==> src/rtl/axi_apb_pkg.sv <==
// Shared definitions for the AXI-to-APB bridge: write-channel FSM states,
// default burst-length width and packed write-data word field positions.
package axi_apb_pkg;

    localparam int LEN_WIDTH_DEF = 8;

    typedef enum logic [1:0] {
        IDLE = 2'd0,
        DATA = 2'd1,
        DONE = 2'd2
    } wchan_state_e;

    // Packed FIFO word layout is {last, strb, data}; data occupies the LSBs.
    function automatic int word_strb_lsb(input int data_width);
        return data_width;
    endfunction

    function automatic int word_last_bit(input int data_width);
        return data_width + data_width / 8;
    endfunction

endpackage : axi_apb_pkg

==> src/rtl/axi_wchan_rx.sv <==
// AXI write-data channel receiver: takes one burst command, then pushes exactly
// len+1 W beats into the write-data FIFO. Optional WLAST_CHECK_EN adds a sticky WLAST mismatch flag.
module axi_wchan_rx
    import axi_apb_pkg::*;
#(
    parameter int DATA_WIDTH = 32,
    parameter int STRB_WIDTH = DATA_WIDTH / 8,
    parameter int LEN_WIDTH  = LEN_WIDTH_DEF,
    parameter int WORD_WIDTH = DATA_WIDTH + STRB_WIDTH + 1
) (
    input  logic                  wclk,
    input  logic                  rst_n,
    input  logic                  cmd_valid,
    output logic                  cmd_ready,
    input  logic [LEN_WIDTH-1:0]  cmd_len,
    input  logic                  s_wvalid,
    output logic                  s_wready,
    input  logic [DATA_WIDTH-1:0] s_wdata,
    input  logic [STRB_WIDTH-1:0] s_wstrb,
    input  logic                  s_wlast,
    output logic                  fifo_wr,
    output logic [WORD_WIDTH-1:0] fifo_data_in,
    input  logic                  fifo_full,
    output logic                  burst_done,
    output logic [LEN_WIDTH-1:0]  beat_cnt
`ifdef WLAST_CHECK_EN
    ,
    output logic                  wlast_err,
    input  logic                  err_clr
`endif
);

    wchan_state_e         state;
    logic [LEN_WIDTH-1:0] len_q;
    logic                 beat;
    logic                 int_last;

    // NOTE: ready and the FIFO strobe are combinational so that a rising
    // fifo_full blocks the beat in the same cycle and the FIFO captures on the
    // same edge that completes the handshake; registering them would need a skid.
    assign s_wready     = (state == DATA) && !fifo_full;
    assign beat         = s_wvalid && s_wready;
    assign int_last     = (beat_cnt == len_q);
    assign fifo_wr      = beat;
    assign fifo_data_in = {int_last, s_wstrb, s_wdata};

    // NOTE: all state uses non-blocking assignments so every register samples
    // pre-edge values regardless of statement order.
    always_ff @(posedge wclk or negedge rst_n) begin
        if (!rst_n) begin
            state      <= IDLE;
            cmd_ready  <= 1'b1;
            burst_done <= 1'b0;
            beat_cnt   <= '0;
            len_q      <= '0;
        end else begin
            case (state)
                IDLE: begin
                    if (cmd_valid) begin
                        len_q     <= cmd_len;
                        beat_cnt  <= '0;
                        cmd_ready <= 1'b0;
                        state     <= DATA;
                    end
                end
                DATA: begin
                    if (beat) begin
                        if (int_last) begin
                            burst_done <= 1'b1;
                            state      <= DONE;
                        end else begin
                            beat_cnt <= beat_cnt + 1'b1;
                        end
                    end
                end
                DONE: begin
                    burst_done <= 1'b0;
                    cmd_ready  <= 1'b1;
                    beat_cnt   <= '0;
                    state      <= IDLE;
                end
                default: begin
                    burst_done <= 1'b0;
                    cmd_ready  <= 1'b1;
                    beat_cnt   <= '0;
                    state      <= IDLE;
                end
            endcase
        end
    end

`ifdef WLAST_CHECK_EN
    // A mismatch in the same cycle as err_clr keeps the flag set.
    always_ff @(posedge wclk or negedge rst_n) begin
        if (!rst_n) begin
            wlast_err <= 1'b0;
        end else if (beat && (s_wlast != int_last)) begin
            wlast_err <= 1'b1;
        end else if (err_clr) begin
            wlast_err <= 1'b0;
        end
    end
`else
    logic unused_wlast;
    assign unused_wlast = s_wlast;
`endif

endmodule : axi_wchan_rx
==> config.mk <==
export PLATFORM = asap7
export DESIGN_NAME = axi_wchan_rx
export DESIGN_NICKNAME = d
export VERILOG_FILES = /design/src/rtl/axi_apb_pkg.sv /design/src/rtl/axi_wchan_rx.sv
export SDC_FILE = /design/constraint.sdc
export NUM_CORES = 1
export LEC_CHECK = 0
export ABC_CLOCK_PERIOD_IN_PS = 610
export BUFFER_PORTS_ARGS = -buffer_cell BUFx2_ASAP7_75t_R
export CORE_MARGIN = 1
export CORE_UTILIZATION = 30
export CORNER = TC
export DETAILED_ROUTE_END_ITERATION = 6
export SYNTH_ARGS = -nofsm -noshare
export SYNTH_HDL_FRONTEND = slang
export SYNTH_SLANG_ARGS = --single-unit
==> constraint.sdc <==
# times in ps, capacitances in fF
create_clock -name wclk -period 610 [get_ports wclk]
set_input_delay 122 -clock wclk [delete_from_list [all_inputs] [get_ports wclk]]
set_output_delay 122 -clock wclk [all_outputs]
set_load 1 [all_outputs]
==> results of run 1 <==
-- flip-flops by register name, summed over array words and instances, names as in the netlist --
| name | count |
|---|---|
| beat_cnt | 8 |
| len_q | 8 |
| state | 2 |
| burst_done | 1 |
| cmd_ready | 1 |
-- stage by stage --
stage / hold WS [ps] / power (mW) / area [um^2] / cells / util (%)
after floorplan: 70.4 / 0.146 / 19.3 / 162 / -
after global placement: 69.0 / 0.157 / 19.7 / 203 / 33.6
after detailed placement: 69.6 / 0.158 / 19.7 / 203 / 33.6
after CTS: 68.0 / 0.179 / 20.1 / 207 / 34.2
after global routing: 72.7 / 0.185 / 20.1 / 207 / 34.2
final: 67.4 / 0.177 / 20.1 / 207 / 34.2
-- worst min-delay path by stage --
stage                from    endpoint  slack (ps)  cells past startpoint
2_1_floorplan  burst_done  burst_done          70                      2
3_3_place_gp   burst_done  burst_done          69                      2
3_5_place_dp   burst_done  burst_done          70                      2
4_1_cts        burst_done  burst_done          68                      2
5_1_grt        burst_done  burst_done          73                      2
6_report       burst_done  burst_done          67                      2
-- kinds of logic after synthesis --
logic type,count (synthesis),share of synthesized area (%)
flops,20,41.1
simple gates,33,16.5
xor+xnor,8,6.96
buf+inv,58,20.5
other cells,1,0.237
compound gates,23,14.7
-- synthesized netlist by cell type, types with 2 or more instances --
master,number
AND2x2,3
AND3x1,8
AND4x1,5
AO21x1,11
AO221x2,7
BUFx2,39
DFFASRHQNx1,20
INVx1,18
NOR2x1,11
OA211x2,2
OR3x1,2
XNOR2x2,8
-- layer usage --
metal | GRT usage, % | vias up | routed length, um
M1 | - | 427 | -
M2 | 8.24 | 610 | 124
M3 | 6.79 | 57 | 128
M4 | 1.75 | 66 | 28
M5 | 1.26 | 14 | 17
M6 | 0.267 | 0 | 1
M7 | 0 | - | 0
-- layout by cell type, fill, tap and decap left out --
| master | n |
|---|---|
| AND3x1 | 8 |
| NOR2x1 | 11 |
| BUFx2 | 28 |
| AO221x2 | 7 |
| TIEHIx1 | 20 |
| AOI21x1 | 1 |
| AOI211x1 | 1 |
| NAND2x1 | 1 |
| AND2x4 | 1 |
| OR4x1 | 1 |
| DFFASRHQNx1 | 20 |
| OA21x2 | 1 |
| OA211x2 | 2 |
| AND2x2 | 3 |
| AND4x1 | 5 |
| AO21x1 | 11 |
| OR3x1 | 2 |
| BUFx8 | 1 |
| INVx1 | 18 |
| XNOR2x2 | 8 |
| OR2x2 | 1 |
-- critical path, delay by kind of cell, from the launching register on --
| family | cells | cell delay [ps] |
|---|---|---|
| buffers and inverters | 1 | 18 |
| DFF | 1 | 83 |
| and+or+nand+nor | 2 | 61 |
| xor gates and xnor gates | 1 | 38 |
-- report_power, final --
part           switching [mW]  leakage (nW)  internal (mW)
Clock                  0.0118         0.443         0.0106
Combinational          0.0333          8.97         0.0500
Sequential             0.0156          3.35         0.0560
Total                  0.0607          12.8          0.117
-- area by class of cell --
type                            count  area [um^2]  area share [%]
Tap cell                           56         1.63            8.12
Clock buffer                        4        0.394            1.96
Multi-Input combinational cell     64         7.03            34.9
Timing Repair Buffer               25         1.82            9.06
Sequential cell                    20         7.58            37.7
Inverter                           18        0.787            3.91
Tie cell                           20        0.875            4.35
==> flow_metrics.env, run 1 <==
export IMPL_fp_coreArea_um2=58.8
export IMPL_wl_per_cell_um=1.45
export IMPL_setup_tns_ps=0
export IMPL_slowest_delay_ps=83
export IMPL_worst_pin_slew_ps=153
export IMPL_cts_max_level=1
export IMPL_top_level_ports=99
export IMPL_ant_nets=0
export IMPL_first_pass_iters=4
export IMPL_finalCritPeriodShare_pct=60.7
export IMPL_netlist_area_um2=18.4
export IMPL_skew_ps=4.99
export IMPL_slew_headroom_pct=52.2
export IMPL_root_buffer="BUFx2"
export IMPL_fin_crit_ps=370
export IMPL_slowest_stage="DFFASRHQNx1"
export IMPL_rsz0062_at_grt="false"
export IMPL_crit_path_end_kind="output pin"
export IMPL_synth_flop_cell="DFFASRHQNx1"
export IMPL_worstSetupEndpoint="fifo_data_in[36]"
export IMPL_synth_area_leaders="DFFASRHQNx1 (41%), BUFx2 (15%), XNOR2x2 (7.0%), AO221x2 (6.1%), AO21x1 (5.2%)"
export IMPL_hold_path_class="reg2reg"
export IMPL_place_hpwl_um=240
export IMPL_ys_warnings_count=1
export IMPL_cts_clk_slew_worst_paths_ps=35
export IMPL_grt_pass1_wl_um=473
export IMPL_synthCells=143
export IMPL_cts_tree="built"
export IMPL_cts_made_buffers=3
export IMPL_viasPerCell=5.67
export IMPL_crit_chain="XNOR2x2 > AND4x1 > AND2x4 > BUFx2"
export IMPL_synth_seq_cells=20
export IMPL_grt_max_degree=21
export IMPL_fmax_mhz=2700
export IMPL_maxCapViolations=0
export IMPL_arrival_ps=248
export IMPL_port_buffers=25
export IMPL_synth_top_area_cell="DFFASRHQNx1"
export IMPL_async_flop_share_pct=100
export IMPL_r2r_end="beat_cnt[3]"
export IMPL_r2r_setup_slack_ps=300
export IMPL_start_kind="register"
export IMPL_ys_types=21
export IMPL_die_h_um=9.84
export IMPL_setup_viol=0
export IMPL_yosysSeqAreaShare_pct=41.1
export IMPL_rows=28
export IMPL_ctsResizeCount=0
export IMPL_n_fill_cell=318
export IMPL_dieArea_um2=96.8
export IMPL_overflow=0
export IMPL_ir_worst_vdd_mv=1.79
export IMPL_grt_pass1_vias=1045
export IMPL_finalHoldViolCount=0
export IMPL_drive_gt1_share_pct=34.4
export IMPL_reg2regPathDepth=5
export IMPL_num_antenna_cells=0
export IMPL_insertion_delay_ps=47
export IMPL_cts_setup_buffers=0
export IMPL_place_ws_ps=260
export IMPL_grt_usage_pct=3.70
export IMPL_cellPowerDensity_nw_per_um2=8810
export IMPL_clock_sinks=20
export IMPL_cts_buffer_depth=2
export IMPL_cp_max_fo=5
export IMPL_drc=0
export IMPL_synth_top_area_share_pct=41.1
export IMPL_r2r_start="beat_cnt[0]"
export IMPL_num_vias=1174
export IMPL_p_leak_nw=12.8
export IMPL_crit_path_start="beat_cnt[5]"
export IMPL_syn_avg_cell_area_um2=0.129
export IMPL_status="completed"
export IMPL_crit_type="reg2out"
export IMPL_routed_wirelength_um=300
export IMPL_drtIter0Drc=32
export IMPL_gp_congestion=0.477
export IMPL_hold_buffers=0
export IMPL_finalNetCount=202
export IMPL_cp_data_required_time_ps=488
export IMPL_syn_to_final_growth_pct=9.18
export IMPL_setup_slack_ps=240
export IMPL_drv_slew=0
export IMPL_die_w_um=9.84
export IMPL_start_util_pct=31.3
No activity file was read; power rests on OpenSTA's default activity.
==> run 2: changes to the inputs <==
Settings changed: ABC_CLOCK_PERIOD_IN_PS 610 to 310.
Clock period 610 ps to 310 ps, I/O delays scaled along.
==> run 2 against run 1 <==
Compared with the run above:
- critical path depth is the same
- die area is the same
- sequential share of layout area shrank 1.1 points
- total power grew 100%
- non-clock buffer count grew 7
- core utilization grew 1.0 points
- combinational power grew 120%
- first-iteration DRC count shrank 19%
- largest power group unchanged
==> flow_metrics.env, run 2 (synthesized netlist as in run 1, its figures left out) <==
export IMPL_maxCapViolations=0
export IMPL_cp_max_fo=3
export IMPL_p_seq_share_pct=37.6
export IMPL_combPwrFrac_pct=50.2
export IMPL_status="completed"
export IMPL_cp_data_required_time_ps=248
export IMPL_num_antenna_cells=0
export IMPL_ctsResizeCount=0
export IMPL_cts_clk_slew_worst_paths_ps=34
export IMPL_r2r_setup_slack_ps=17
export IMPL_clock_sinks=20
export IMPL_viasPerCell=5.56
export IMPL_power_total_uw=361
export IMPL_p_leak_nw=13.9
export IMPL_top_level_ports=99
export IMPL_ir_worst_vdd_mv=3.15
export IMPL_final_cell_mix="BUFx2 (28), DFFASRHQNx1 (20), TIEHIx1 (20)"
export IMPL_final_core_util_pct=35.3
export IMPL_place_area_um2=20.1
export IMPL_wl_per_cell_um=1.46
export IMPL_overflow=0
export IMPL_layoutNonFillerInstCount=214
export IMPL_reg_largest_list="beat_cnt: 8 flops, len_q: 8 flops, state: 2 flops"
export IMPL_skew_ps=3.74
export IMPL_cts_tree="built"
export IMPL_power_switching_uw=122
export IMPL_die_w_um=9.84
export IMPL_grt_max_degree=21
export IMPL_cts_max_level=1
export IMPL_port_buffers=25
export IMPL_setup_viol=0
export IMPL_slew_headroom_pct=71.4
export IMPL_finalCritPeriodShare_pct=97.3
export IMPL_reg2regPathDepth=7
export IMPL_drv_slew=0
export IMPL_cellPowerDensity_nw_per_um2=17400
export IMPL_drc=0
export IMPL_hold_buffers=0
export IMPL_fin_crit_ps=302
export IMPL_cts_buffer_depth=2
export IMPL_fp_coreArea_um2=58.8
export IMPL_die_h_um=9.84
export IMPL_syn_to_final_growth_pct=12.5
export IMPL_fmax_mhz=3320
export IMPL_switching_share_pct=33.9
export IMPL_finalNetCount=209
export IMPL_crit_path_end_kind="output pin"
export IMPL_drtIter0Drc=26
export IMPL_power_frac_clock_pct=12.2
export IMPL_whs_ps=20.6
export IMPL_cts_made_buffers=3
export IMPL_first_pass_iters=4
export IMPL_root_buffer="BUFx2"
export IMPL_power_internal_uw=239
export IMPL_routed_wirelength_um=313
export IMPL_ant_nets=0
export IMPL_start_kind="register"
export IMPL_worst_pin_slew_ps=91.6
export IMPL_placed_cells=207
export IMPL_grt_pass1_vias=1106
export IMPL_drive_gt1_share_pct=37.3
export IMPL_rows=28
export IMPL_num_vias=1189
export IMPL_hold_path_class="in2async"
export IMPL_dieArea_um2=96.8
export IMPL_arrival_ps=240
export IMPL_crit_type="reg2out"
export IMPL_gp_congestion=0.483
export IMPL_grt_pass1_wl_um=506
export IMPL_start_util_pct=31.3
export IMPL_place_hpwl_um=240
export IMPL_final_common_cell="BUFx2"
export IMPL_finalHoldViolCount=0
export IMPL_grt_usage_pct=4.07
export IMPL_fin_area_um2=20.7
export IMPL_insertion_delay_ps=46
run 2: cell count changes in the layout (fill, tap and decap cells not counted), sizes merged:
cell,change
BUF,+7
run 2: critical path, cell delays in order (launching register included):
cell and delay [ps]:
DFFASRHQNx1 75, XNOR2x2 35, AND4x1 40, AND2x4 24
BUFx2 18
run 2: final cells by class:
cell class,count,area (um^2)
tie cells,20,0.875
clock buffers,4,0.394
repair buffers,32,2.43
flip-flops and latches,20,7.58
fillers,308,38.1
well taps,56,1.63
inverters,18,0.787
multi-input cells,64,7.03
run 2: power groups by stage:
stage / registers (mW) / clock network, mW / logic [mW]
2_1_floorplan: 0.139 / 0 / 0.147
3_3_place_gp: 0.140 / 0 / 0.176
3_5_place_dp: 0.140 / 0 / 0.177
4_1_cts: 0.136 / 0.0456 / 0.181
5_1_grt: 0.138 / 0.0475 / 0.191
6_report: 0.136 / 0.0440 / 0.181
run 2: final timing paths:
kind,to,startpoint
min in group wclk,len_q[1],cmd_len[1]
hold / removal,beat_cnt[7],rst_n
hold reg to reg,burst_done,burst_done
setup / recovery,fifo_data_in[36],beat_cnt[7]
max in group asynchronous,cmd_ready,rst_n
setup reg to reg,beat_cnt[7],beat_cnt[1]
run 2: per-stage QoR:
step	setup slack (ps)	TNS, ps
after global routing	-0.654	-0.654
final	8.40	0
after floorplan	49.5	0
after CTS	0.282	0
after detailed placement	34.5	0
after global placement	35.9	0
run 2: layer usage:
layer  wire [um]  track usage [%]  up-vias
M7             0                0        -
M3           133             7.34       65
M1             -                -      441
M4            31             2.00       69
M6             1            0.267        0
M5            22             1.86       12
M2           125             8.73      602
run 2: timing repair:
action	CTS	global route
setup buffers	1	2
hold endpoints to repair	0	0
pin swaps	0	3
endpoints found under the setup margin	1	1
==> run 3: changes to the inputs <==
Settings changed: SETUP_SLACK_MARGIN from default to 50.0.
==> run 3 against run 2 <==
Compared with the run above:
- via count is 6.5% higher
- clock skew is 0.67 ps higher
- largest cell class unchanged
- first-iteration DRC count is 23% lower
- clock power is 1% higher
- largest power group unchanged
- wire length is 9.3% higher
- critical path type unchanged
- die area stayed put
==> flow_metrics.env, run 3 (synthesized netlist as in run 1, its figures left out) <==
export IMPL_status="completed"
export IMPL_top_level_ports=99
export IMPL_cp_data_required_time_ps=248
export IMPL_arrival_ps=232
export IMPL_port_buffers=25
export IMPL_r2r_start="beat_cnt[3]"
export IMPL_grt_usage_pct=4.42
export IMPL_finalHoldViolCount=0
export IMPL_path_buf_inv=1
export IMPL_ir_worst_vdd_mv=2.97
export IMPL_final_cell_mix="BUFx2 (27), DFFASRHQNx1 (20), TIEHIx1 (20)"
export IMPL_place_hpwl_um=250
export IMPL_slowest_stage="DFFASRHQNx1"
export IMPL_r2r_end="beat_cnt[7]"
export IMPL_cellPowerDensity_nw_per_um2=17400
export IMPL_n_fill_cell=331
export IMPL_p_leak_nw=17.1
export IMPL_reg2regPathDepth=7
export IMPL_cts_tree="built"
export IMPL_cts_made_buffers=3
export IMPL_fin_crit_ps=294
export IMPL_syn_to_final_growth_pct=21.5
export IMPL_drtIter0Drc=20
export IMPL_rsz0062_at_grt="true"
export IMPL_fp_coreArea_um2=58.8
export IMPL_routed_wirelength_um=342
export IMPL_cts_buffer_depth=2
export IMPL_final_common_cell="BUFx2"
export IMPL_overflow=0
export IMPL_crit_chain="XNOR2x2 > AND4x1 > AND2x4 > BUFx6f"
export IMPL_wl_m4_um=32
export IMPL_cts_max_level=1
export IMPL_routedLengthm2_um=134
export IMPL_finalCritPeriodShare_pct=95.0
export IMPL_num_antenna_cells=0
export IMPL_start_util_pct=31.3
export IMPL_clock_sinks=20
export IMPL_wl_per_cell_um=1.49
export IMPL_slowest_delay_ps=76
export IMPL_grt_pass1_wl_um=557
export IMPL_ant_nets=0
export IMPL_slew_headroom_pct=72.2
export IMPL_dieArea_um2=96.8
export IMPL_cpLargestDelayFamily="flip-flops"
export IMPL_crit_type="reg2out"
export IMPL_reg_largest_list="beat_cnt: 8 flops, len_q: 8 flops, state: 2 flops"
export IMPL_route_m3_wl_um=151
export IMPL_grt_max_degree=21
export IMPL_insertion_delay_ps=47
export IMPL_maxCapViolations=0
export IMPL_crit_path_end_kind="output pin"
export IMPL_cts_clk_slew_worst_paths_ps=36
export IMPL_drv_slew=0
export IMPL_skew_ps=4.41
export IMPL_setup_viol=0
export IMPL_finalNetCount=224
export IMPL_setup_tns_ps=0
export IMPL_gp_congestion=0.482
export IMPL_drc=0
export IMPL_fmax_mhz=3400
export IMPL_die_h_um=9.84
export IMPL_grt_pass1_vias=1235
export IMPL_start_kind="register"
export IMPL_first_pass_iters=3
export IMPL_cp_max_fo=3
export IMPL_viasPerCell=5.53
export IMPL_num_vias=1266
export IMPL_r2r_setup_slack_ps=29
export IMPL_rows=28
export IMPL_worst_pin_slew_ps=89.0
export IMPL_drive_gt1_share_pct=44.5
export IMPL_root_buffer="BUFx2"
export IMPL_crit_path_start="beat_cnt[7]"
export IMPL_hold_path_class="in2async"
export IMPL_die_w_um=9.84
export IMPL_power_total_uw=389
## run 3: timing repair
action | 4_1_cts | 5_1_grt
endpoints found under the setup margin | 10 | 11
hold buffers | 0 | 0
gates resized for setup | 9 | 1
cloned | 1 | 0
endpoints found under the hold margin | 0 | 0
setup buffers | 12 | 5
pin swaps | 7 | 5
## run 3: final cells by class
| class | instances | area, um^2 | area share (%) |
|---|---|---|---|
| inverters | 18 | 0.831 | 3.71 |
| well taps | 56 | 1.63 | 7.29 |
| repair buffers | 47 | 3.99 | 17.8 |
| multi-input cells | 64 | 7.09 | 31.6 |
| tie cells | 20 | 0.875 | 3.91 |
| flip-flops and latches | 20 | 7.58 | 33.9 |
| clock buffers | 4 | 0.394 | 1.76 |
## run 3: how the worst max path moves through the flow
stage / to / slack, ps / cells past startpoint
after CTS: fifo_data_in[36] / 12 / 4
final: fifo_data_in[36] / 16 / 4
after detailed placement: beat_cnt[7] / 34 / 6
after floorplan: beat_cnt[1] / 49 / 5
after global placement: beat_cnt[7] / 36 / 6
after global routing: fifo_data_in[36] / 7 / 4
## run 3: through the flow
step                utilization [%]  instances  hold WS, ps  worst slack, ps  cell area, um^2
floorplan                         -        162         35.3             49.5             19.3
global placement               34.2        207         69.0             35.7             20.1
detailed placement             34.2        207         71.5             34.1             20.1
CTS                            37.3        224         20.8             12.0             21.9
global route                   38.1        229         19.2             6.68             22.4
finish                         38.1        229         19.0             15.6             22.4
## run 3: routing by layer
metal / up-vias / GRT usage, % / part of all wire, %
M1: 471 / - / -
M2: 646 / 9.42 / 39
M3: 66 / 8.30 / 44
M4: 67 / 1.91 / 9.4
M5: 16 / 1.78 / 6.7
M6: 0 / 0.468 / 0.29
M7: - / 0 / 0
## run 3: report_power, final
| part | leakage [nW] | internal (mW) | total, mW | switching (mW) |
|---|---|---|---|---|
| clock | 0.443 | 0.0208 | 0.0446 | 0.0238 |
| sequential | 3.35 | 0.110 | 0.133 | 0.0230 |
| combinational | 13.3 | 0.128 | 0.211 | 0.0832 |
